The PDK used here is IHP SG13G2 with a modified .lib file: the timing, capacitance and power values were changed, while the .lef, .gds and wire RC files are unchanged. All results below are for the modified .lib, and differ from what the original PDK gives.

**config.mk**
```make
export PLATFORM = ihp-sg13g2
export DESIGN_NAME = dct2_1d_seq_flat
export DESIGN_NICKNAME = d
export VERILOG_FILES = /design/src/rtl/dct2_1d_seq_if.sv /design/src/rtl/dct2_1d_seq.sv /design/src/flat_wrapper.sv
export SDC_FILE = /design/constraint.sdc
export NUM_CORES = 1
export LEC_CHECK = 0
export BUFFER_PORTS_ARGS = -buffer_cell sg13g2_buf_2
export CAP_MARGIN = 20
export CORE_MARGIN = 30
export CORE_UTILIZATION = 61
export DETAILED_ROUTE_END_ITERATION = 16
export GPL_ROUTABILITY_DRIVEN = 0
export GPL_TIMING_DRIVEN = 0
export HOLD_SLACK_MARGIN = 0.02
export LIB_FILES = /design/modified/sg13g2_stdcell_typ_1p20V_25C.lib
export PLACE_DENSITY = 0.86
export SYNTH_ARGS = -nofsm -noshare
export SYNTH_HDL_FRONTEND = slang
export SYNTH_SLANG_ARGS = --single-unit
```
**constraint.sdc**
```tcl
create_clock -name clk -period 2.7 [get_ports clk]
set_input_delay 0.405 -clock clk [delete_from_list [all_inputs] [get_ports clk]]
set_output_delay 0.405 -clock clk [all_outputs]
set_load 0.01 [all_outputs]
```
**src/rtl/dct2_1d_seq_if.sv**
```systemverilog
// rtl/dct2_1d_seq_if.sv - command, line-buffer, datapath and result-FIFO signals of the DCT row sequencer
interface dct2_1d_seq_if;
    logic       cmd_valid;
    logic       cmd_ready;
    logic [1:0] cmd_n;
    logic [4:0] cmd_rows_m1;
    logic       rd_en;
    logic [4:0] rd_row;
    logic       dp_valid;
    logic [1:0] dp_n;
    logic       out_valid;
    logic       out_first;
    logic       out_last;
    logic       out_pop;
    logic       busy;
    logic       done;
    logic       cred_err;

    // Environment side: offers commands and returns FIFO credits
    modport master (
        output cmd_valid, cmd_n, cmd_rows_m1, out_pop,
        input  cmd_ready, rd_en, rd_row, dp_valid, dp_n,
        input  out_valid, out_first, out_last, busy, done, cred_err
    );

    // Sequencer side
    modport slave (
        input  cmd_valid, cmd_n, cmd_rows_m1, out_pop,
        output cmd_ready, rd_en, rd_row, dp_valid, dp_n,
        output out_valid, out_first, out_last, busy, done, cred_err
    );
endinterface

```
**src/rtl/dct2_1d_seq.sv**
```systemverilog
// rtl/dct2_1d_seq.sv - row sequencer for the 1-D DCT-II datapath (optional DCT_SEQ_BACK2BACK_EN)
module dct2_1d_seq #(
    parameter int LAT   = 4,
    parameter int DEPTH = 4
) (
    input  logic               clk,
    input  logic               rst,
    dct2_1d_seq_if.slave       bus
);
    typedef enum logic [1:0] {S_IDLE, S_RUN, S_DRAIN} state_t;

    localparam logic [5:0] CRED_MAX = 6'(DEPTH);

    state_t       r_state;
    logic [1:0]   r_n;
    logic [4:0]   r_rows_m1;
    logic [4:0]   r_cnt;
    logic [5:0]   r_credits;
    logic         r_cred_err;
    // In-flight tracking: stage 0 is the row coming back from the line buffer,
    // stage LAT is the result leaving the datapath.
    logic [LAT:0] r_pv;
    logic [LAT:0] r_pf;
    logic [LAT:0] r_pl;

    logic w_issue;
    logic w_last_issue;
    logic w_first_issue;
    logic w_pipe_busy;
    logic w_pop_ok;
    logic w_pop_over;
    logic w_cmd_ready;
    logic w_accept;

    // Issue only on registered credits, so a pop is seen one cycle later
    assign w_issue       = (r_state == S_RUN) && (r_credits != 6'd0);
    assign w_last_issue  = w_issue && (r_cnt == r_rows_m1);
    assign w_first_issue = w_issue && (r_cnt == 5'd0);
    // Everything before the last stage; a result in the last stage leaves on this edge
    assign w_pipe_busy   = |r_pv[LAT-1:0];
    assign w_pop_ok      = bus.out_pop && (r_credits != CRED_MAX);
    assign w_pop_over    = bus.out_pop && (r_credits == CRED_MAX);

`ifdef DCT_SEQ_BACK2BACK_EN
    // A same-size block may chain onto the one still in flight, starting on the
    // cycle of the previous block's final issue so reads stay contiguous.
    assign w_cmd_ready = (r_state == S_IDLE) ||
                         ((bus.cmd_n == r_n) && ((r_state == S_DRAIN) || w_last_issue));
`else
    assign w_cmd_ready = (r_state == S_IDLE);
`endif

    assign w_accept = bus.cmd_valid && w_cmd_ready;

    // Block FSM: command latch, row counter and state
    always_ff @(posedge clk) begin
        if (rst) begin
            r_state   <= S_IDLE;
            r_n       <= 2'd0;
            r_rows_m1 <= 5'd0;
            r_cnt     <= 5'd0;
        end else if (w_accept) begin
            r_state   <= S_RUN;
            r_n       <= bus.cmd_n;
            r_rows_m1 <= bus.cmd_rows_m1;
            r_cnt     <= 5'd0;
        end else begin
            case (r_state)
                S_RUN: begin
                    if (w_issue) begin
                        r_cnt <= r_cnt + 5'd1;
                        if (w_last_issue) begin
                            r_state <= S_DRAIN;
                        end
                    end
                end
                S_DRAIN: begin
                    if (!w_pipe_busy) begin
                        r_state <= S_IDLE;
                    end
                end
                default: r_state <= S_IDLE;
            endcase
        end
    end

    // Credit counter: issue consumes, pop returns, pop at full is dropped
    always_ff @(posedge clk) begin
        if (rst) begin
            r_credits <= CRED_MAX;
        end else begin
            r_credits <= r_credits - 6'(w_issue) + 6'(w_pop_ok);
        end
    end

    // Sticky flag for a pop that had no credit to return
    always_ff @(posedge clk) begin
        if (rst) begin
            r_cred_err <= 1'b0;
        end else if (w_pop_over) begin
            r_cred_err <= 1'b1;
        end
    end

    // In-flight shift register of {valid, first, last}; flushed by reset
    always_ff @(posedge clk) begin
        if (rst) begin
            r_pv <= '0;
            r_pf <= '0;
            r_pl <= '0;
        end else begin
            r_pv <= {r_pv[LAT-1:0], w_issue};
            r_pf <= {r_pf[LAT-1:0], w_first_issue};
            r_pl <= {r_pl[LAT-1:0], w_last_issue};
        end
    end

    assign bus.cmd_ready = w_cmd_ready;
    assign bus.rd_en     = w_issue;
    assign bus.rd_row    = w_issue ? r_cnt : 5'd0;
    assign bus.dp_valid  = r_pv[0];
    assign bus.dp_n      = r_n;
    assign bus.out_valid = r_pv[LAT];
    assign bus.out_first = r_pf[LAT];
    assign bus.out_last  = r_pl[LAT];
    assign bus.done      = r_pv[LAT] && r_pl[LAT];
    assign bus.busy      = (r_state != S_IDLE);
    assign bus.cred_err  = r_cred_err;

endmodule

```
**src/flat_wrapper.sv**
```systemverilog
// flat-port wrapper written by rule: the top's interface ports become plain ports
module dct2_1d_seq_flat 
#(
    parameter int LAT   = 4,
    parameter int DEPTH = 4
)
  (clk, rst, bus_cmd_valid, bus_cmd_n, bus_cmd_rows_m1, bus_out_pop, bus_cmd_ready, bus_rd_en, bus_rd_row, bus_dp_valid, bus_dp_n, bus_out_valid, bus_out_first, bus_out_last, bus_busy, bus_done, bus_cred_err);
  dct2_1d_seq_if bus_i ();
  input  logic clk;
  input  logic rst;
  input wire logic [$bits(bus_i.cmd_valid)-1:0] bus_cmd_valid;
  input wire logic [$bits(bus_i.cmd_n)-1:0] bus_cmd_n;
  input wire logic [$bits(bus_i.cmd_rows_m1)-1:0] bus_cmd_rows_m1;
  input wire logic [$bits(bus_i.out_pop)-1:0] bus_out_pop;
  output wire logic [$bits(bus_i.cmd_ready)-1:0] bus_cmd_ready;
  output wire logic [$bits(bus_i.rd_en)-1:0] bus_rd_en;
  output wire logic [$bits(bus_i.rd_row)-1:0] bus_rd_row;
  output wire logic [$bits(bus_i.dp_valid)-1:0] bus_dp_valid;
  output wire logic [$bits(bus_i.dp_n)-1:0] bus_dp_n;
  output wire logic [$bits(bus_i.out_valid)-1:0] bus_out_valid;
  output wire logic [$bits(bus_i.out_first)-1:0] bus_out_first;
  output wire logic [$bits(bus_i.out_last)-1:0] bus_out_last;
  output wire logic [$bits(bus_i.busy)-1:0] bus_busy;
  output wire logic [$bits(bus_i.done)-1:0] bus_done;
  output wire logic [$bits(bus_i.cred_err)-1:0] bus_cred_err;
  assign bus_i.cmd_valid = bus_cmd_valid;
  assign bus_i.cmd_n = bus_cmd_n;
  assign bus_i.cmd_rows_m1 = bus_cmd_rows_m1;
  assign bus_i.out_pop = bus_out_pop;
  assign bus_cmd_ready = bus_i.cmd_ready;
  assign bus_rd_en = bus_i.rd_en;
  assign bus_rd_row = bus_i.rd_row;
  assign bus_dp_valid = bus_i.dp_valid;
  assign bus_dp_n = bus_i.dp_n;
  assign bus_out_valid = bus_i.out_valid;
  assign bus_out_first = bus_i.out_first;
  assign bus_out_last = bus_i.out_last;
  assign bus_busy = bus_i.busy;
  assign bus_done = bus_i.done;
  assign bus_cred_err = bus_i.cred_err;
  dct2_1d_seq #(.LAT(LAT), .DEPTH(DEPTH)) u_core (.clk(clk), .rst(rst), .bus(bus_i));
endmodule
```
**ihp-sg13g2_excerpts/config.mk**
```make
# Some lines of ihp-sg13g2/config.mk
# A value set with ?= is a default, which the design's own settings replace.
export DONT_USE_CELLS += \
sg13g2_lgcp_1 \
sg13g2_sighold \
sg13g2_slgcp_1 \
sg13g2_dfrbp_2
export IO_PLACER_V ?= Metal2
export IO_PLACER_H ?= Metal3
export CORE_MARGIN ?= 17.5
export PLACE_DENSITY ?= 0.65
export MIN_ROUTING_LAYER    ?= Metal2
export MAX_ROUTING_LAYER    ?= Metal5
```
**ihp-sg13g2_excerpts/tech.lef**
```lef
# Some lines of ihp-sg13g2/lef/sg13g2_tech.lef
LAYER Metal2
  TYPE ROUTING ;
  DIRECTION VERTICAL ;
  PITCH 0.48 ;
  WIDTH 0.20 ;
END Metal2
LAYER Metal3
  TYPE ROUTING ;
  DIRECTION HORIZONTAL ;
  PITCH 0.42 ;
  WIDTH 0.20 ;
END Metal3
LAYER Metal4
  TYPE ROUTING ;
  DIRECTION VERTICAL ;
  PITCH 0.48 ;
  WIDTH 0.20 ;
END Metal4
LAYER Metal5
  TYPE ROUTING ;
  DIRECTION HORIZONTAL ;
  PITCH 0.42 ;
  WIDTH 0.20 ;
END Metal5
# Some lines of ihp-sg13g2/lef/sg13g2_stdcell.lef
SITE CoreSite
  CLASS CORE ;
  SIZE 0.48 BY 3.78 ;
END CoreSite
```
**ihp-sg13g2_excerpts/setRC.tcl**
```tcl
# Some lines of ihp-sg13g2/setRC.tcl
# Resistance in kohm and capacitance in pF, per um of wire. Final timing uses extracted values instead.
set_layer_rc -layer Metal2 -resistance 2.53519E-03 -capacitance 1.69121E-04
set_layer_rc -layer Metal3 -resistance 1.54329E-03 -capacitance 1.82832E-04
set_layer_rc -layer Metal4 -resistance 6.31424E-04 -capacitance 1.66454E-04
set_layer_rc -layer Metal5 -resistance 6.84051E-04 -capacitance 8.57431E-05
set_wire_rc -signal -resistance 2.07259E-03 -capacitance 1.73072E-04
set_wire_rc -clock -resistance 2.48603E-03 -capacitance 1.44812E-04
```
**ihp-sg13g2_excerpts/modified/cells.lib**
```liberty
/* modified .lib (not the original values) */
/* An excerpt, not the whole library; the values are the modified ones that the flow read. It holds,
   for a selection of cell families, the type with the most total area after synthesis of run 1. It
   also covers part of the worst setup path after layout of run 1. Some of that path's arcs have
   their delay table, with only the index points near the path's slews and loads. Of an arc's
   conditions, only those that set its delay on the path are kept. Further tables are examples, with
   their first few index points only. Other cells, attributes and tables are omitted. */
/* /design/modified/sg13g2_stdcell_typ_1p20V_25C.lib (modified) */
library (sg13g2_stdcell_typ_1p20V_25C) {
  delay_model : table_lookup;
  capacitive_load_unit (1,pf);
  leakage_power_unit : "1pW";
  time_unit : "1ns";
  voltage_unit : "1V";
  nom_voltage : 1.2;
  power_lut_template (POWER_7x7ds1) {
    variable_1 : input_transition_time;
    variable_2 : total_output_net_capacitance;
  }
  lu_table_template (TIMING_DELAY_7x7ds1) {
    variable_1 : input_net_transition;
    variable_2 : total_output_net_capacitance;
  }
  power_lut_template (passive_POWER_7x1ds1) {
    variable_1 : input_transition_time;
  }
  cell (sg13g2_a21oi_1) {
    area : 9.072;
    cell_leakage_power : 70.9757;
    pin (Y) {
      direction : "output";
      function : "!((A1*A2)+B1)";
      max_capacitance : 0.3;
    }
    pin (A1) {
      direction : "input";
      capacitance : 0.00328517;
      rise_capacitance : 0.00325465;
      fall_capacitance : 0.00331569;
    }
    pin (A2) {
      direction : "input";
      capacitance : 0.00332394;
      rise_capacitance : 0.00337444;
      fall_capacitance : 0.00327344;
    }
    pin (B1) {
      direction : "input";
      capacitance : 0.00313734;
      rise_capacitance : 0.00321419;
      fall_capacitance : 0.00306049;
    }
  }
  cell (sg13g2_a21oi_2) {
    area : 14.5152;
    pin (Y) {
      direction : "output";
      function : "!((A1*A2)+B1)";
      max_capacitance : 0.6;
      timing () {
        related_pin : "B1";
        timing_sense : negative_unate;
        timing_type : combinational;
        when : "(A1 * !A2)";
        cell_rise (TIMING_DELAY_7x7ds1) {
          index_1 ("0.174, 0.3294");
          index_2 ("0.001, 0.0468");
          values ( \
            "0.125, 0.379356", \
            "0.156658, 0.471068" \
          );
        }
      }
    }
    pin (A1) {
      direction : "input";
      capacitance : 0.00633621;
      rise_capacitance : 0.00627634;
      fall_capacitance : 0.00639608;
    }
    pin (A2) {
      direction : "input";
      capacitance : 0.00662751;
      rise_capacitance : 0.00672678;
      fall_capacitance : 0.00652823;
    }
    pin (B1) {
      direction : "input";
      capacitance : 0.00614772;
      rise_capacitance : 0.006302;
      fall_capacitance : 0.00599343;
    }
  }
  cell (sg13g2_and2_1) {
    area : 9.072;
    cell_leakage_power : 78.4377;
    pin (X) {
      direction : "output";
      function : "(A*B)";
      max_capacitance : 0.3;
      timing () {
        related_pin : "B";
        timing_sense : positive_unate;
        timing_type : combinational;
        cell_rise (TIMING_DELAY_7x7ds1) {
          index_1 ("0.0966, 0.174, 0.3294");
          index_2 ("0.001, 0.0234");
          values ( \
            "0.100764, 0.1697", \
            "0.121631, 0.191753", \
            "0.151731, 0.224352" \
          );
        }
      }
    }
    pin (A) {
      direction : "input";
      capacitance : 0.00320363;
      rise_capacitance : 0.00320591;
      fall_capacitance : 0.00320133;
    }
    pin (B) {
      direction : "input";
      capacitance : 0.00319551;
      rise_capacitance : 0.00326277;
      fall_capacitance : 0.00312825;
    }
  }
  cell (sg13g2_buf_1) {
    area : 7.2576;
    pin (X) {
      direction : "output";
      function : "A";
      max_capacitance : 0.3;
      timing () {
        related_pin : "A";
        timing_sense : positive_unate;
        timing_type : combinational;
        cell_fall (TIMING_DELAY_7x7ds1) {
          index_1 ("0.0186, 0.0966");
          index_2 ("0.0234, 0.039");
          values ( \
            "0.16831, 0.222727", \
            "0.221732, 0.276253" \
          );
        }
      }
    }
    pin (A) {
      direction : "input";
      capacitance : 0.00224076;
      rise_capacitance : 0.0022698;
      fall_capacitance : 0.00221171;
    }
  }
  cell (sg13g2_buf_8) {
    area : 23.5872;
    cell_leakage_power : 477.956;
    pin (X) {
      direction : "output";
      function : "A";
      max_capacitance : 2.4;
    }
    pin (A) {
      direction : "input";
      capacitance : 0.00848012;
      rise_capacitance : 0.00862176;
      fall_capacitance : 0.00833849;
    }
  }
  cell (sg13g2_dfrbpq_1) {
    area : 48.9888;
    cell_leakage_power : 321.625;
    pin (Q) {
      direction : "output";
      function : "IQ";
      max_capacitance : 0.3;
      timing () {
        related_pin : "CLK";
        timing_sense : non_unate;
        timing_type : rising_edge;
        cell_fall (TIMING_DELAY_7x7ds1) {
          index_1 ("0.0186, 0.0966");
          index_2 ("0.001, 0.0234");
          values ( \
            "0.160456, 0.217483", \
            "0.19957, 0.256727" \
          );
        }
      }
    }
    pin (CLK) {
      direction : "input";
      capacitance : 0.00229883;
      rise_capacitance : 0.00246456;
      fall_capacitance : 0.00210549;
      internal_power () {
        rise_power (passive_POWER_7x1ds1) {
          index_1 ("0.0186, 0.0966, 0.174");
          values ( \
            "0.00938978, 0.00906142, 0.00908386" \
          );
        }
      }
    }
    pin (D) {
      direction : "input";
      capacitance : 0.00117828;
      rise_capacitance : 0.00116991;
      fall_capacitance : 0.00118667;
    }
    pin (RESET_B) {
      direction : "input";
      capacitance : 0.00422193;
      rise_capacitance : 0.00423017;
      fall_capacitance : 0.00421506;
    }
    ff (IQ,IQN) {
      clear : "RESET_B'";
      clocked_on : "CLK";
      next_state : "D";
    }
  }
  cell (sg13g2_inv_1) {
    area : 5.4432;
    cell_leakage_power : 38.432;
    pin (Y) {
      direction : "output";
      function : "!(A)";
      max_capacitance : 0.3;
      timing () {
        related_pin : "A";
        timing_sense : negative_unate;
        timing_type : combinational;
        cell_rise (TIMING_DELAY_7x7ds1) {
          index_1 ("0.0186, 0.0966, 0.174");
          index_2 ("0.001, 0.0234");
          values ( \
            "0.0201534, 0.083199", \
            "0.0390367, 0.124831", \
            "0.0484701, 0.157809" \
          );
        }
      }
    }
    pin (A) {
      direction : "input";
      capacitance : 0.00289612;
      rise_capacitance : 0.00294839;
      fall_capacitance : 0.00284387;
    }
  }
  cell (sg13g2_mux2_1) {
    area : 18.144;
    cell_leakage_power : 142.877;
    pin (X) {
      direction : "output";
      function : "(!S*A0)+(S*A1)";
      max_capacitance : 0.3;
      timing () {
        related_pin : "A0";
        timing_sense : positive_unate;
        timing_type : combinational;
        cell_rise (TIMING_DELAY_7x7ds1) {
          index_1 ("0.0186, 0.0966");
          index_2 ("0.001, 0.0234, 0.039");
          values ( \
            "0.104202, 0.197346, 0.255893", \
            "0.151042, 0.244625, 0.3033" \
          );
        }
      }
    }
    pin (A0) {
      direction : "input";
      capacitance : 0.00311422;
      rise_capacitance : 0.00316177;
      fall_capacitance : 0.00306665;
    }
    pin (A1) {
      direction : "input";
      capacitance : 0.00323076;
      rise_capacitance : 0.00327813;
      fall_capacitance : 0.0031834;
    }
    pin (S) {
      direction : "input";
      capacitance : 0.00565635;
      rise_capacitance : 0.00570818;
      fall_capacitance : 0.00560451;
    }
  }
  cell (sg13g2_nand2_1) {
    area : 7.2576;
    cell_leakage_power : 58.4968;
    pin (Y) {
      direction : "output";
      function : "!(A*B)";
      max_capacitance : 0.3;
      internal_power () {
        related_pin : "B";
        rise_power (POWER_7x7ds1) {
          index_1 ("0.0186, 0.0966, 0.174");
          index_2 ("0.001, 0.0234, 0.039");
          values ( \
            "0.00163043, 0.00175375, 0.00173312", \
            "0.00150292, 0.00163996, 0.00164431", \
            "0.00160016, 0.00158842, 0.00161944" \
          );
        }
      }
    }
    pin (A) {
      direction : "input";
      capacitance : 0.00334768;
      rise_capacitance : 0.00339606;
      fall_capacitance : 0.0032993;
    }
    pin (B) {
      direction : "input";
      capacitance : 0.00345462;
      rise_capacitance : 0.00359139;
      fall_capacitance : 0.00331783;
    }
  }
  cell (sg13g2_nand2b_2) {
    area : 14.5152;
    pin (Y) {
      direction : "output";
      function : "!(!A_N*B)";
      max_capacitance : 0.6;
      timing () {
        related_pin : "A_N";
        timing_sense : positive_unate;
        timing_type : combinational;
        cell_fall (TIMING_DELAY_7x7ds1) {
          index_1 ("0.0186, 0.0966, 0.174");
          index_2 ("0.001, 0.0468, 0.078");
          values ( \
            "0.103583, 0.231527, 0.313618", \
            "0.150536, 0.278756, 0.360953", \
            "0.182703, 0.312501, 0.394728" \
          );
        }
      }
    }
    pin (A_N) {
      direction : "input";
      capacitance : 0.00255163;
      rise_capacitance : 0.00258922;
      fall_capacitance : 0.00251404;
    }
    pin (B) {
      direction : "input";
      capacitance : 0.00651417;
      rise_capacitance : 0.00662172;
      fall_capacitance : 0.00640661;
    }
  }
  cell (sg13g2_nor2_1) {
    area : 7.2576;
    cell_leakage_power : 81.265;
    pin (Y) {
      direction : "output";
      function : "!(A+B)";
      max_capacitance : 0.3;
      timing () {
        related_pin : "A";
        timing_sense : negative_unate;
        timing_type : combinational;
        cell_rise (TIMING_DELAY_7x7ds1) {
          index_1 ("0.0186, 0.0966");
          index_2 ("0.001, 0.0234");
          values ( \
            "0.0482401, 0.198855", \
            "0.0754522, 0.234646" \
          );
        }
      }
      internal_power () {
        related_pin : "B";
        rise_power (POWER_7x7ds1) {
          index_1 ("0.0186, 0.0966");
          index_2 ("0.001, 0.0234, 0.039");
          values ( \
            "0.0027482, 0.00326222, 0.00326531", \
            "0.00264557, 0.00295059, 0.00299429" \
          );
        }
      }
    }
    pin (A) {
      direction : "input";
      capacitance : 0.00319271;
      rise_capacitance : 0.00316279;
      fall_capacitance : 0.00322264;
    }
    pin (B) {
      direction : "input";
      capacitance : 0.00306501;
      rise_capacitance : 0.00314241;
      fall_capacitance : 0.00298761;
    }
  }
  cell (sg13g2_o21ai_1) {
    area : 9.072;
    cell_leakage_power : 93.7136;
    pin (Y) {
      direction : "output";
      function : "!((A1+A2)*B1)";
      max_capacitance : 0.3;
      timing () {
        related_pin : "A1";
        timing_sense : negative_unate;
        timing_type : combinational;
        cell_rise (TIMING_DELAY_7x7ds1) {
          index_1 ("0.0186, 0.0966");
          index_2 ("0.001, 0.0234, 0.039");
          values ( \
            "0.118978, 0.398056, 0.589152", \
            "0.16972, 0.455737, 0.647336" \
          );
        }
      }
    }
    pin (A1) {
      direction : "input";
      capacitance : 0.0034727;
      rise_capacitance : 0.00356811;
      fall_capacitance : 0.00337729;
    }
    pin (A2) {
      direction : "input";
      capacitance : 0.00344082;
      rise_capacitance : 0.00363337;
      fall_capacitance : 0.00324827;
    }
    pin (B1) {
      direction : "input";
      capacitance : 0.00330592;
      rise_capacitance : 0.00339861;
      fall_capacitance : 0.00321323;
    }
  }
  cell (sg13g2_or4_1) {
    area : 14.5152;
    cell_leakage_power : 88.1174;
    pin (X) {
      direction : "output";
      function : "(A+B+C+D)";
      max_capacitance : 0.3;
      timing () {
        related_pin : "A";
        timing_sense : positive_unate;
        timing_type : combinational;
        cell_rise (TIMING_DELAY_7x7ds1) {
          index_1 ("0.0186, 0.0966");
          index_2 ("0.001, 0.0234");
          values ( \
            "0.108756, 0.220878", \
            "0.178114, 0.28999" \
          );
        }
      }
    }
    pin (A) {
      direction : "input";
      capacitance : 0.00232906;
      rise_capacitance : 0.00234092;
      fall_capacitance : 0.00231721;
    }
    pin (B) {
      direction : "input";
      capacitance : 0.00224744;
      rise_capacitance : 0.00227903;
      fall_capacitance : 0.00221585;
    }
    pin (C) {
      direction : "input";
      capacitance : 0.00221795;
      rise_capacitance : 0.00226383;
      fall_capacitance : 0.00217208;
    }
    pin (D) {
      direction : "input";
      capacitance : 0.00214406;
      rise_capacitance : 0.00223791;
      fall_capacitance : 0.00205021;
    }
  }
  cell (sg13g2_tiehi) {
    area : 7.2576;
    cell_leakage_power : 47.6142;
    pin (L_HI) {
      direction : "output";
      function : "1";
    }
  }
  cell (sg13g2_xnor2_1) {
    area : 14.5152;
    cell_leakage_power : 101.279;
    pin (Y) {
      direction : "output";
      function : "!(A^B)";
      max_capacitance : 0.3;
      timing () {
        related_pin : "A";
        timing_sense : non_unate;
        timing_type : combinational;
        cell_rise (TIMING_DELAY_7x7ds1) {
          index_1 ("0.0186, 0.0966");
          index_2 ("0.001, 0.0234, 0.039");
          values ( \
            "0.0679951, 0.233019, 0.345434", \
            "0.102422, 0.273229, 0.386099" \
          );
        }
      }
    }
    pin (A) {
      direction : "input";
      capacitance : 0.00702724;
      rise_capacitance : 0.00706873;
      fall_capacitance : 0.00698575;
    }
    pin (B) {
      direction : "input";
      capacitance : 0.00636039;
      rise_capacitance : 0.00638701;
      fall_capacitance : 0.00633376;
    }
  }
}
```
(results with the modified .lib)
Word level (Yosys, flattened, before mapping)
Index checks and enable logic that the tools add are counted.
{"block": "totals", "out_inout_bits": 16, "in_bits": 11, "ff_bits": 36, "latch_bits": 0, "wordCells": 46, "n_memories": 0, "mem_bits_rw": 0, "romBits": 0}
{"block": "op_classes", "n_lt_le_gt_ge": 0, "div": 0, "shift": 0, "n_eq_ne": 11, "n_reduce_logical": 16, "mul": 0, "n_bitwise": 0, "add_sub_neg": 3, "n_mux": 6}
{"cell": "logical AND 1 bit", "n": 7}
{"cell": "adder 6 x 1 -> 6 bit", "n": 1}
{"cell": "== test 6 x 3 -> 1 bit, second input constant", "n": 1}
{"cell": "2-to-1 mux 2 bit", "n": 3}
{"cell": "inequality test 3 x 1 -> 1 bit, second input constant", "n": 2}
{"cell": "inequality test 6 x 3 -> 1 bit, second input constant", "n": 1}
{"cell": "AND reduction 3 bit", "n": 2}
{"cell": "nonzero test 6 bit", "n": 1}
{"cell": "subtractor 6 x 1 -> 6 bit", "n": 1}
{"cell": "adder 5 x 1 -> 5 bit, second input constant", "n": 1}
{"cell": "== test 5 bit", "n": 1}
{"cell": "logical NOT 5 bit", "n": 1}
{"cell": "2-to-1 mux 5 bit", "n": 1}
{"cell": "inequality test 2 x 1 -> 1 bit, second input constant", "n": 2}
{"cell": "one-hot mux 2 bit (2 select lines)", "n": 1}
{"cell": "OR reduction 4 bit", "n": 1}
{"cell": "inequality test 3 bit, second input constant", "n": 1}
{"cell": "== test 2 x 1 -> 1 bit, second input constant", "n": 1}
{"cell": "== test 2 bit, second input constant", "n": 1}
{"cell": "logical NOT 2 bit", "n": 1}
{"cell": "inequality test 2 bit, second input constant", "n": 1}
{"cell": "AND reduction 2 bit", "n": 1}
{"cell": "nonzero test 2 bit", "n": 1}
{"cell": "OR reduction 2 bit", "n": 1}
{"cell": "2-to-1 mux 1 bit", "n": 1}

Depth between registers and ports, before layout
Gate-level depths: netlist of run 1.
{"block": "depth", "word_depth": 7, "depth_mapped": 7, "ltp_nobuf": 5}

Least setup slack after synthesis of run 1
OpenSTA, ideal clock, no wires.
{"block": "synth_timing", "path_type": "input to register", "start": "input bus_out_pop", "end": "register u_core.r_credits[3]", "setup_time_ps": 136, "slack_ps": 1252, "path_stages": 5, "n_path_buf": 1, "arrival_ps": 1312, "required_ps": 2564, "path_cell_list": "buf_4 > or4_1 > o21ai_1 > xnor2_1 > nor2_1"}
{"block": "synth_via", "elab_chain_len": 2}
{"element": "from (decl)", "line": "flat_wrapper.sv:14", "rtl": "input wire logic [$bits(bus_i.out_pop)-1:0] bus_out_pop;"}
{"element": "logical AND 1 bit", "line": "dct2_1d_seq.sv:41", "rtl": "assign w_pop_ok = bus.out_pop && (r_credits != CRED_MAX);"}
{"element": "adder 6 x 1 -> 6 bit", "line": "dct2_1d_seq.sv:92", "rtl": "r_credits <= r_credits - 6'(w_issue) + 6'(w_pop_ok);"}
{"element": "to (signal assigned)", "line": "dct2_1d_seq.sv:92"}
{"element": "to (decl)", "line": "dct2_1d_seq.sv:18", "rtl": "logic [5:0] r_credits;"}
Every way passes these cells.
A chain may end at the register's enable or synchronous reset.

Worst setup path in the final report of run 1
{"block": "layout_timing", "start": "register u_core.r_state[1]", "end": "output bus_rd_row[0]"}
{"block": "layout_via", "elab_chain_len": 3}
{"element": "from (decl)", "line": "dct2_1d_seq.sv:14", "rtl": "state_t r_state;"}
{"element": "from (signal assigned)", "line": "dct2_1d_seq.sv:58", "rtl": "r_state <= S_IDLE;"}
{"element": "from (signal assigned)", "line": "dct2_1d_seq.sv:63", "rtl": "r_state <= S_RUN;"}
{"element": "from (signal assigned)", "line": "dct2_1d_seq.sv:73", "rtl": "r_state <= S_DRAIN;"}
{"element": "== test 2 x 1 -> 1 bit", "line": "dct2_1d_seq.sv:36", "rtl": "assign w_issue = (r_state == S_RUN) && (r_credits != 6'd0);"}
{"element": "logical AND 1 bit", "line": "dct2_1d_seq.sv:36"}
{"element": "2-to-1 mux 5 bit", "line": "dct2_1d_seq.sv:120", "rtl": "assign bus.rd_row = w_issue ? r_cnt : 5'd0;"}
{"element": "to (decl)", "line": "flat_wrapper.sv:17", "rtl": "output wire logic [$bits(bus_i.rd_row)-1:0] bus_rd_row;"}
Every way passes these cells.

The excerpt's cells in the synthesized netlist of run 1
{"cell": "dfrbpq_1", "n": 36, "area_um2": 1763.6}
{"cell": "nor2_1", "n": 18, "area_um2": 130.6}
{"cell": "nand2_1", "n": 17, "area_um2": 123.4}
{"cell": "a21oi_1", "n": 13, "area_um2": 117.9}
{"cell": "xnor2_1", "n": 7, "area_um2": 101.6}
{"cell": "and2_1", "n": 10, "area_um2": 90.7}
{"cell": "buf_8", "n": 3, "area_um2": 70.8}
{"cell": "or4_1", "n": 4, "area_um2": 58.1}
{"cell": "o21ai_1", "n": 5, "area_um2": 45.4}
{"cell": "buf_1", "n": 5, "area_um2": 36.3}
{"cell": "inv_1", "n": 6, "area_um2": 32.7}
{"cell": "mux2_1", "n": 1, "area_um2": 18.1}
{"cell": "a21oi_2", "n": 1, "area_um2": 14.5}
{"cell": "nand2b_2", "n": 1, "area_um2": 14.5}
{"cell": "tiehi", "n": 1, "area_um2": 7.3}
{"cell": "other types (18)", "n": 60, "area_um2": 667.6}
{"cell": "total", "n": 188, "area_um2": 3293.0}

Worst setup path after layout of run 1, arc by arc
Loads are pin plus wire capacitance. Wire resistance can move a delay away from a plain table lookup.
{"block": "layout_launch", "path_type": "register to output", "launch_clk_at_ns": 0.3545}
{"cell": "dfrbpq_1", "arc": "CLK to Q", "edge_in_out": "rise to fall", "wire_delay_in_ns": 0.0000, "input_slew_ns": 0.0590, "output_load_pF": 0.0138, "arc_delay_ns": 0.2134, "t_out_ns": 0.5678}
{"cell": "nand2b_2", "arc": "A_N to Y", "edge_in_out": "fall to fall", "wire_delay_in_ns": 0.0002, "input_slew_ns": 0.0527, "output_load_pF": 0.0249, "arc_delay_ns": 0.1908, "t_out_ns": 0.7588}
{"cell": "buf_8", "arc": "A to X", "edge_in_out": "fall to fall", "wire_delay_in_ns": 0.0002, "input_slew_ns": 0.1129, "output_load_pF": 0.0128, "arc_delay_ns": 0.1711, "t_out_ns": 0.9302}
{"cell": "buf_1", "arc": "A to X", "edge_in_out": "fall to fall", "wire_delay_in_ns": 0.0000, "input_slew_ns": 0.0373, "output_load_pF": 0.0380, "arc_delay_ns": 0.2321, "t_out_ns": 1.1624}
{"cell": "a21oi_2", "arc": "B1 to Y", "edge_in_out": "fall to rise", "wire_delay_in_ns": 0.0001, "input_slew_ns": 0.1915, "output_load_pF": 0.0194, "arc_delay_ns": 0.2330, "t_out_ns": 1.3955}
{"cell": "buf_4", "arc": "A to X", "edge_in_out": "rise to rise", "wire_delay_in_ns": 0.0004, "input_slew_ns": 0.1916, "output_load_pF": 0.0156, "arc_delay_ns": 0.2490, "t_out_ns": 1.6448}
{"cell": "buf_2", "arc": "A to X", "edge_in_out": "rise to rise", "wire_delay_in_ns": 0.0001, "input_slew_ns": 0.0628, "output_load_pF": 0.0358, "arc_delay_ns": 0.2043, "t_out_ns": 1.8493}
{"cell": "and2_1", "arc": "B to X", "edge_in_out": "rise to rise", "wire_delay_in_ns": 0.0004, "input_slew_ns": 0.1285, "output_load_pF": 0.0112, "arc_delay_ns": 0.1408, "t_out_ns": 1.9904}
{"cell": "buf_2", "arc": "A to X", "edge_in_out": "rise to rise", "wire_delay_in_ns": 0.0001, "input_slew_ns": 0.0588, "output_load_pF": 0.0130, "arc_delay_ns": 0.1463, "t_out_ns": 2.1368}
{"block": "layout_path_end", "arrival_ns": 2.1370, "required_ns": 2.2950, "slack_ns": 0.1580}

(results with the modified .lib)
==> results.py, run 1 <==
metrics = {
    "drt": {
        "vias": 1418,
        "dr.pass1.iters": 4,
        "viasPerCell": 5.232,
        "drt-wirelength-per-cell_um": 20.22,
        "drc": 0,
        "wirelength_um": 5480,
        "postRouteAntennaNets": 0,
        "drtIter0Drc": 102,
    },
    "timing": {
        "setup-tns-final_ps": 0,
        "slew_headroom": 0.8782,
        "tightest_slew_ps": 305.3,
        "timing.hold.ws_ps": 284.8,
        "period_needed_ps": 2542,
        "final_hold_viol_count": 0,
        "rsz0062_at_grt": "no",
        "finalClockSkew_ps": 8.155,
        "setup_violations": 0,
        "drv_slew": 0,
        "fin_crit_sh": 0.9415,
        "drv_fanout": 0,
        "fmax_mhz": 393.4,
    },
    "clocking": {
        "clock-sinks": 36,
        "cts_resized": 0,
        "cts_setup_buffers": 0,
        "cts_buffer_depth": 2,
        "clk_pin_slew_worst_paths_ps": 70,
        "worstSkewPairLatency_ps": 360,
        "postCtsHoldBufs": 0,
        "htreeDepth": 3,
        "root_buffer": "buf_4",
        "cts_made_buffers": 9,
        "cts_tree": "done",
    },
    "critical_path": {
        "cp_data_required_time_ps": 2300,
        "crit_start": "u_core.r_state[1]$_SDFFE_PP0P_",
        "critPathCaptureType": "primary output",
        "critPathTopFamily": "buffers and inverters",
        "cp.arrival_ps": 2140,
        "critPathBufInv": 5,
        "cp_max_fo": 8,
        "slowest_stage": "buf_4",
        "cp_slowest_stage_delay_ps": 250,
        "worst_setup_path_start_kind": "register",
        "critPathKind": "reg -> out",
        "r2r_start": "u_core.r_state[1]$_SDFFE_PP0P_",
        "crit_top_cell": "buf_2",
        "crit_chain": "nand2b_2, buf_8, buf_1, a21oi_2, buf_4, buf_2, and2_1, buf_2",
    },
    "floorplan": {
        "fp.dieW_um": 133.5,
        "start_util": 0.6285,
        "coreArea_sq_mm": 0.005240,
        "ios": 27,
        "die_h_um": 133.5,
        "fp-row-count": 19,
        "num_tap_cells": 0,
        "design.die.area_sq_mm": 0.01782,
    },
    "logic_synthesis": {
        "synth_cells": 188,
        "synth.yosys.seq_area_share": 0.5356,
        "syn-cell-area_sq_mm": 0.003293,
        "ys.flop_type": "dfrbpq_1",
        "ys_warn_count": 1,
        "synth_seq_cells": 36,
        "synth.distinct_cells": 33,
        "syn-mean-instance-area_sq_um": 17.52,
    },
    "layout": {
        "antenna_cells": 0,
        "synthToLayoutAreaGrowth_pct": 21.93,
        "fin_nets": 280,
        "drive_gt1_frac": 0.1882,
    },
    "global_route": {
        "grt_pass1_wl_um": 8971,
        "grt_max_degree": 9,
        "antenna_found_initial": 0,
        "grt.overflow.total": 0,
        "gr-usage-all-layers": 0.04498,
        "first_global_vias": 1478,
    },
    "job": {
        "cap_violations": 0,
    },
    "power": {
        "report.power.total_mw": 1.160,
        "power_leakage_nw": 75.05,
        "power_density_mw_per_mm2": 288.8,
        "vdd_drop_max_uv": 1732,
    },
    "min_path": {
        "hp-class": "in -> reg",
        "hold_start": "bus_cmd_n[0]",
    },
    "place": {
        "hpwl_um": 4359,
        "portBuffers": 25,
    },
    "status": {
        "status": "completed",
    },
}
[flip-flops by register name, indices dropped and copies added (netlist names)]
signal	flops
u_core.bus.cred_err	1
u_core.bus.dp_n	2
u_core.r_cnt	5
u_core.r_credits	6
u_core.r_pf	5
u_core.r_pl	5
u_core.r_pv	5
u_core.r_rows_m1	5
u_core.r_state	2
[where the power goes]
group / internal [mW] / switching, mW / total [mW]
registers: 0.648 / 0.0145 / 0.663
logic: 0.109 / 0.110 / 0.218
clock network: 0.171 / 0.108 / 0.279
total: 0.928 / 0.232 / 1.16
[layer usage]
layer   vias to the layer above  share of wire  routed length, um  GRT usage
Metal1                      790              -                  -          -
Metal2                      612           0.56               3053     0.1183
Metal3                       16           0.43               2349    0.06732
Metal4                        0          0.014                 77          0
Metal5                        -              0                  0          0
[layout make-up]
cell class	count	area, sq um
buffer	12	154.2
clock buffer	13	166.9
fill	227	1225
inverter	6	32.66
multi-input combinational	133	1335
sequential	36	1764
tie	36	261.3
timing repair buffer	35	301.2
[Yosys cell counts (all sizes together) (4+ instances only)]
master | n | area, sq um
and2 | 10 | 90.72
dfrbpq | 36 | 1764
nor3 | 6 | 68.95
xor2 | 6 | 87.09
nand4 | 4 | 43.55
nor4 | 5 | 65.32
nand3 | 4 | 36.29
nand2b | 4 | 41.73
o21ai | 5 | 45.36
a21oi | 14 | 132.5
or4 | 4 | 58.06
buf | 12 | 154.2
inv | 6 | 32.66
xnor2 | 7 | 101.6
nor2b | 14 | 127.0
nand2 | 17 | 123.4
nor2 | 18 | 130.6
[worst paths after layout]
path	end	slack, ps	depth (start not counted)
worst max register to register	u_core.r_cnt[3]$_SDFFE_PP0P_	660	9
worst min-delay path	u_core.bus.dp_n[0]$_SDFFE_PP0P_	280	3
worst min register to register	u_core.r_pl[2]$_SDFF_PP0_	290	1
worst max-delay path	bus_rd_row[0]	160	8
[per-stage QoR]
stage	worst slack, ps	utilization	std cells	instance area, sq um
global placement	1055	0.7202	248	3774
global route	26.19	0.7663	271	4015
floorplan	1252	-	223	3547
CTS	82.47	0.7659	271	4013
detailed placement	492.9	0.7341	258	3847
finish	158.0	0.7663	271	4015
[cell families after synthesis]
family	share of synthesized area
AOI/OAI and AO/OA	0.07214
xor gates and xnor gates	0.05730
buffers and inverters	0.05675
DFF	0.5356
muxes	0.005510
other	0.002204
and+or+nand+nor	0.2705
[tightest hold or removal path, cell delays in order]
cell	delay [ps]
buf_2	90
nand2_1	40
a21oi_1	70
[cell usage in the layout, fill, tap and decap left out]
cell | netlist | routed
dfrbpq_1 | 36 | 36
tiehi | 1 | 36
buf_2 | 2 | 32
nor2_1 | 18 | 18
nand2_1 | 17 | 17
buf_1 | 5 | 14
nor2b_1 | 14 | 14
a21oi_1 | 13 | 13
buf_4 | 2 | 11
and2_1 | 10 | 10
xnor2_1 | 7 | 7
inv_1 | 6 | 6
xor2_1 | 6 | 6
o21ai_1 | 5 | 5
nor3_1 | 4 | 4
nand3_1 | 4 | 4
nor4_1 | 4 | 4
nand4_1 | 4 | 4
or4_1 | 4 | 4
buf_8 | 3 | 3
or2_1 | 3 | 3
and3_1 | 3 | 3
a22oi_1 | 3 | 3
nand2b_1 | 3 | 3
nor3_2 | 2 | 2
nand3b_1 | 2 | 2
nand2b_2 | 1 | 1
a21oi_2 | 1 | 1
and4_1 | 1 | 1
nor4_2 | 1 | 1
mux2_1 | 1 | 1
a21o_1 | 1 | 1
a221oi_1 | 1 | 1
Power figures use the tool's default switching activity.
==> run 2, diff against run 1 <==
--- a/config.mk
+++ b/config.mk
@@ -14,7 +14,7 @@
 export GPL_TIMING_DRIVEN = 0
 export HOLD_SLACK_MARGIN = 0.02
 export LIB_FILES = /design/modified/sg13g2_stdcell_typ_1p20V_25C.lib
-export PLACE_DENSITY = 0.86
+export PLACE_DENSITY_LB_ADDON = 0.08
 export SYNTH_ARGS = -nofsm -noshare
 export SYNTH_HDL_FRONTEND = slang
 export SYNTH_SLANG_ARGS = --single-unit
(results with the modified .lib)
==> run 2 against run 1 <==
  * Non-clock buffer count is the same
  * Clock skew decreased by 0.95 ps
  * Via count shrank 1.3%
  * First-iteration DRC count down 47%
  * Hold slack improved by 1.1 ps
  * Cell area is the same
  * Total power is 0.26% higher
  * Utilization did not move
==> results.py, run 2 (synthesized netlist as in run 1, its figures left out) <==
metrics = {
    "floorplan": {
        "start_util": 0.6285,
        "ios": 27,
        "fp-row-count": 19,
        "design.die.area_sq_mm": 0.01782,
        "fp.dieW_um": 133.5,
        "die_h_um": 133.5,
        "num_tap_cells": 0,
        "coreArea_sq_mm": 0.005240,
    },
    "global_route": {
        "grt_pass1_wl_um": 8978,
        "first_global_vias": 1450,
        "grt.overflow.total": 0,
        "gr-usage-all-layers": 0.04544,
        "grt_max_degree": 9,
        "antenna_found_initial": 0,
    },
    "critical_path": {
        "critPathCaptureType": "primary output",
        "reg2reg_slack_ps": 700,
        "worst_setup_path_start_kind": "register",
        "worstReg2RegEnd": "u_core.r_cnt[2]$_SDFFE_PP0P_",
        "cp_max_fo": 8,
        "cp.arrival_ps": 2100,
        "critPathKind": "reg -> out",
        "r2r_start": "u_core.r_state[1]$_SDFFE_PP0P_",
        "cp_data_required_time_ps": 2300,
        "reg2regPathDepth": 9,
    },
    "power": {
        "sequentialPowerShare": 0.570,
        "p_sw_frac": 0.2019,
        "p_comb_frac": 0.189,
        "p_sw_mw": 0.2347,
        "power_leakage_nw": 74.08,
        "report.power.total_mw": 1.163,
        "pwr-share-clk": 0.241,
        "power_density_mw_per_mm2": 289.6,
        "p_int_mw": 0.9279,
        "vdd_drop_max_uv": 4258,
    },
    "clocking": {
        "htreeDepth": 3,
        "worstSkewPairLatency_ps": 360,
        "postCtsHoldBufs": 0,
        "cts_tree": "done",
        "clock-sinks": 36,
        "cts_made_buffers": 9,
        "clk_pin_slew_worst_paths_ps": 60,
        "cts_buffer_depth": 2,
        "root_buffer": "buf_4",
    },
    "min_path": {
        "hold_start": "bus_cmd_rows_m1[4]",
        "hp-class": "in -> reg",
        "whs_path_depth": 3,
        "hold_end": "u_core.r_rows_m1[4]$_SDFFE_PP0P_",
    },
    "timing": {
        "worst_slack_ps": 199.1,
        "tightest_slew_ps": 339.3,
        "slew_headroom": 0.8647,
        "drv_fanout": 0,
        "fmax_mhz": 399.9,
        "setup-tns-final_ps": 0,
        "fin_crit_sh": 0.9263,
        "setup_violations": 0,
        "finalClockSkew_ps": 7.207,
        "rsz0062_at_grt": "no",
        "period_needed_ps": 2501,
        "final_hold_viol_count": 0,
        "drv_slew": 0,
    },
    "layout": {
        "synthToLayoutAreaGrowth_pct": 21.93,
        "fillers": 233,
        "fin_area_sq_mm": 0.004015,
        "regMostFlops": "u_core.r_credits",
        "largest_register_ffs": 6,
        "antenna_cells": 0,
        "finalNonFillerCells": 271,
        "drive_gt1_frac": 0.1882,
        "fin_nets": 280,
        "layout_common_cells": "36 x dfrbpq_1, 36 x tiehi, 32 x buf_2, 18 x nor2_1, 17 x nand2_1",
    },
    "drt": {
        "drtIter0Drc": 54,
        "viasPerCell": 5.166,
        "drt-wirelength-per-cell_um": 20.69,
        "postRouteAntennaNets": 0,
        "wirelength_um": 5607,
        "vias": 1400,
        "dr.pass1.iters": 4,
        "drc": 0,
    },
    "place": {
        "pre_cts_slack_ps": 484.4,
        "portBuffers": 25,
        "hpwl_um": 4384,
        "place_area_sq_mm": 0.003847,
        "placed_cells": 258,
    },
    "job": {
        "cap_violations": 0,
    },
    "status": {
        "status": "completed",
    },
}
## run 2: worst max-delay path: stages, from the launching register on
cell      delay (ps)
dfrbpq_1         210
nand2b_2         180
buf_8            170
buf_1            230
a21oi_2          210
buf_4            240
buf_2            210
and2_1           140
buf_2            140
## run 2: what timing repair did
item	4_1_cts	5_1_grt
setup buffers	0	0
resized for setup	0	1
setup endpoints to repair	0	5
hold endpoints to repair	0	0
## run 2: per-stage QoR
stage / hold slack [ps] / util
6_report: 285.9 / 0.7663
5_1_grt: 273.9 / 0.7663
4_1_cts: 276.0 / 0.7659
3_5_place_dp: 269.1 / 0.7341
3_3_place_gp: 265.8 / 0.7202
2_1_floorplan: 263.6 / -
## run 2: area by class of cell
cell class | instances | area (sq um) | share of cell area
Inverter | 6 | 32.66 | 0.008134
Clock buffer | 13 | 166.9 | 0.04157
Tie cell | 36 | 261.3 | 0.06507
Timing Repair Buffer | 35 | 301.2 | 0.07501
Sequential cell | 36 | 1764 | 0.4392
Multi-Input combinational cell | 133 | 1335 | 0.3326
Buffer | 12 | 154.2 | 0.03841
## run 2: worst max path at each step
stage                                    from                             end  slack, ps
2_1_floorplan                     bus_out_pop  u_core.r_credits[3]$_SDFF_PP0_       1250
3_3_place_gp   u_core.r_state[1]$_SDFFE_PP0P_                   bus_rd_row[0]       1070
3_5_place_dp   u_core.r_state[1]$_SDFFE_PP0P_                   bus_rd_row[0]        480
4_1_cts        u_core.r_state[1]$_SDFFE_PP0P_                   bus_rd_row[0]         80
5_1_grt        u_core.r_state[1]$_SDFFE_PP0P_                   bus_rd_row[0]         50
6_report       u_core.r_state[1]$_SDFFE_PP0P_                   bus_rd_row[0]        200
## run 2: per-layer routing
layer	wire, um	GRT usage
Metal2	3237	0.1201
Metal3	2235	0.06592
Metal4	134	0.002075
Metal5	0	0
## run 2: power groups by stage
stage	sequential, mW	combinational [mW]	clock, mW
after global routing	0.664	0.240	0.305
after global placement	0.672	0.203	0
after CTS	0.663	0.220	0.285
final	0.663	0.220	0.280
after floorplan	0.672	0.161	0
after detailed placement	0.674	0.217	0
==> run 3, diff against run 2 <==
--- a/config.mk
+++ b/config.mk
@@ -8,7 +8,7 @@
 export BUFFER_PORTS_ARGS = -buffer_cell sg13g2_buf_2
 export CAP_MARGIN = 20
 export CORE_MARGIN = 30
-export CORE_UTILIZATION = 61
+export CORE_UTILIZATION = 40
 export DETAILED_ROUTE_END_ITERATION = 16
 export GPL_ROUTABILITY_DRIVEN = 0
 export GPL_TIMING_DRIVEN = 0
(results with the modified .lib)
==> run 3 against run 2 <==
  * Combinational power is essentially flat
  * Register-to-register slack gained 20 ps
  * First-iteration DRC count shrank 7.4%
  * Sequential share of layout area shrank 0.16 points
  * Via count shrank 2.6%
  * Total power grew 0.56%
  * Utilization shrank 25 points
  * Sequential power is essentially flat
  * Maximum frequency shrank 0.56%
  * Global-route usage shrank 0.89 points
==> results.py, run 3 (synthesized netlist as in run 1, its figures left out) <==
metrics = {
    "floorplan": {
        "fp-row-count": 23,
        "start_util": 0.4198,
        "design.die.area_sq_mm": 0.02272,
        "ios": 27,
        "num_tap_cells": 0,
        "coreArea_sq_mm": 0.007845,
        "die_h_um": 150.7,
        "fp.dieW_um": 150.7,
    },
    "critical_path": {
        "crit_chain": "nand2b_2, buf_8, buf_1, a21oi_2, buf_4, buf_2, and2_1, buf_2",
        "r2r_start": "u_core.r_state[1]$_SDFFE_PP0P_",
        "worst_setup_path_start_kind": "register",
        "cp.arrival_ps": 2110,
        "critPathBufInv": 5,
        "cp_max_fo": 8,
        "worstReg2RegEnd": "u_core.r_cnt[2]$_SDFFE_PP0P_",
        "cp_data_required_time_ps": 2300,
        "reg2reg_slack_ps": 720,
        "slowest_stage": "buf_1",
        "crit_end": "bus_rd_row[0]",
        "reg2regPathDepth": 9,
        "crit_start": "u_core.r_state[1]$_SDFFE_PP0P_",
        "critPathTopFamily": "buffers and inverters",
        "critPathKind": "reg -> out",
        "critPathCaptureType": "primary output",
        "cp_slowest_stage_delay_ps": 240,
        "worst-path-stages": 8,
        "crit_top_cell": "buf_2",
    },
    "power": {
        "p_int_mw": 0.9293,
        "vdd_drop_max_uv": 1876,
        "p_comb_frac": 0.189,
        "power_density_mw_per_mm2": 290.1,
        "sequentialPowerShare": 0.566,
        "report.power.total_mw": 1.169,
        "p_sw_frac": 0.2050,
        "power_leakage_nw": 198.8,
        "p_sw_mw": 0.2397,
        "pwr-share-clk": 0.245,
    },
    "timing": {
        "fin_crit_sh": 0.9315,
        "setup_violations": 0,
        "worst_slack_ps": 185.0,
        "drv_fanout": 0,
        "setup-tns-final_ps": 0,
        "finalClockSkew_ps": 10.18,
        "fmax_mhz": 397.6,
        "slew_headroom": 0.8807,
        "rsz0062_at_grt": "no",
        "drv_slew": 0,
        "tightest_slew_ps": 299.1,
        "period_needed_ps": 2515,
        "final_hold_viol_count": 0,
    },
    "layout": {
        "layout_common_cells": "36 x dfrbpq_1, 36 x tiehi, 32 x buf_2, 18 x nor2_1, 17 x nand2_1",
        "drive_gt1_frac": 0.1868,
        "multi_input_area_sq_mm": 0.001335,
        "post-route-util": 0.5136,
        "fin_nets": 282,
        "largest_register_ffs": 6,
        "antenna_cells": 0,
        "seq_area_sq_mm": 0.001764,
        "fillers": 486,
        "synthToLayoutAreaGrowth_pct": 22.37,
        "regMostFlops": "u_core.r_credits",
    },
    "clocking": {
        "cts_buffer_depth": 2,
        "clock-sinks": 36,
        "cts_made_buffers": 9,
        "htreeDepth": 3,
        "worstSkewPairLatency_ps": 370,
        "cts_tree": "done",
        "root_buffer": "buf_4",
        "clk_pin_slew_worst_paths_ps": 70,
    },
    "drt": {
        "viasPerCell": 4.993,
        "vias": 1363,
        "wirelength_um": 5617,
        "drt-wirelength-per-cell_um": 20.58,
        "dr.pass1.iters": 4,
        "drtIter0Drc": 50,
        "postRouteAntennaNets": 0,
        "drc": 0,
    },
    "place": {
        "hpwl_um": 4243,
        "portBuffers": 25,
        "pre_cts_slack_ps": 470.8,
    },
    "global_route": {
        "first_global_vias": 1424,
        "grt_pass1_wl_um": 8841,
        "grt_max_degree": 9,
        "gr-usage-all-layers": 0.03654,
        "antenna_found_initial": 0,
        "grt.overflow.total": 0,
    },
    "min_path": {
        "hp-class": "in -> reg",
    },
    "status": {
        "status": "completed",
    },
    "job": {
        "cap_violations": 0,
    },
}
==> run 3: changes by cell type in the layout (fill, tap and decap cells not counted), sizes merged <==
cell / delta
buf: +2
==> run 3: area by class of cell <==
type	count	share of cell area
tie	36	0.06484
buffer	12	0.03827
timing repair buffer	37	0.07834
inverter	6	0.008104
sequential	36	0.4376
clock buffer	13	0.04142
multi-input combinational	133	0.3314
==> run 3: power by group through the flow <==
stage | sequential (mW) | clock [mW] | combinational [mW]
after detailed placement | 0.673 | 0 | 0.218
after CTS | 0.662 | 0.299 | 0.220
after global placement | 0.673 | 0 | 0.208
final | 0.662 | 0.286 | 0.221
after global routing | 0.664 | 0.319 | 0.243
after floorplan | 0.672 | 0 | 0.161
==> run 3: what timing repair did <==
| item | in CTS | in global routing |
|---|---|---|
| hold buffers | 0 | 0 |
| resized for setup | 0 | 1 |
| setup endpoints to repair | 0 | 5 |
| setup buffers | 0 | 2 |
==> run 3: tightest hold or removal path, delay by kind of cell <==
family                 cells  cell delay [ps]
AOI/OAI and AO/OA          1               80
buffers and inverters      1               90
and+or+nand+nor            1               50
==> run 3: metal layers <==
metal	wire length, um	up-vias	global-route usage
Metal4	48	0	0
Metal5	0	-	0
Metal2	3005	561	0.09231
Metal1	-	796	-
Metal3	2563	6	0.05776
==> run 3: how the worst min path moves through the flow <==
stage,slack [ps],to,from,cells past startpoint
3_5_place_dp,270,u_core.r_pf[1]$_SDFF_PP0_,u_core.r_pf[0]$_SDFF_PP0_,1
6_report,280,u_core.r_rows_m1[1]$_SDFFE_PP0P_,bus_cmd_rows_m1[1],3
4_1_cts,260,u_core.r_rows_m1[1]$_SDFFE_PP0P_,bus_cmd_rows_m1[1],3
5_1_grt,250,u_core.r_rows_m1[1]$_SDFFE_PP0P_,bus_cmd_rows_m1[1],3
3_3_place_gp,260,u_core.r_pl[2]$_SDFF_PP0_,u_core.r_pl[1]$_SDFF_PP0_,1
2_1_floorplan,260,u_core.r_pf[1]$_SDFF_PP0_,u_core.r_pf[0]$_SDFF_PP0_,1
==> run 3: stage by stage <==
step | instances | hold WS, ps | area [sq um]
floorplan | 223 | 263.6 | 3547
CTS | 271 | 260.5 | 4013
global placement | 248 | 264.9 | 3774
global route | 273 | 247.1 | 4030
detailed placement | 258 | 267.2 | 3847
finish | 273 | 278.9 | 4030
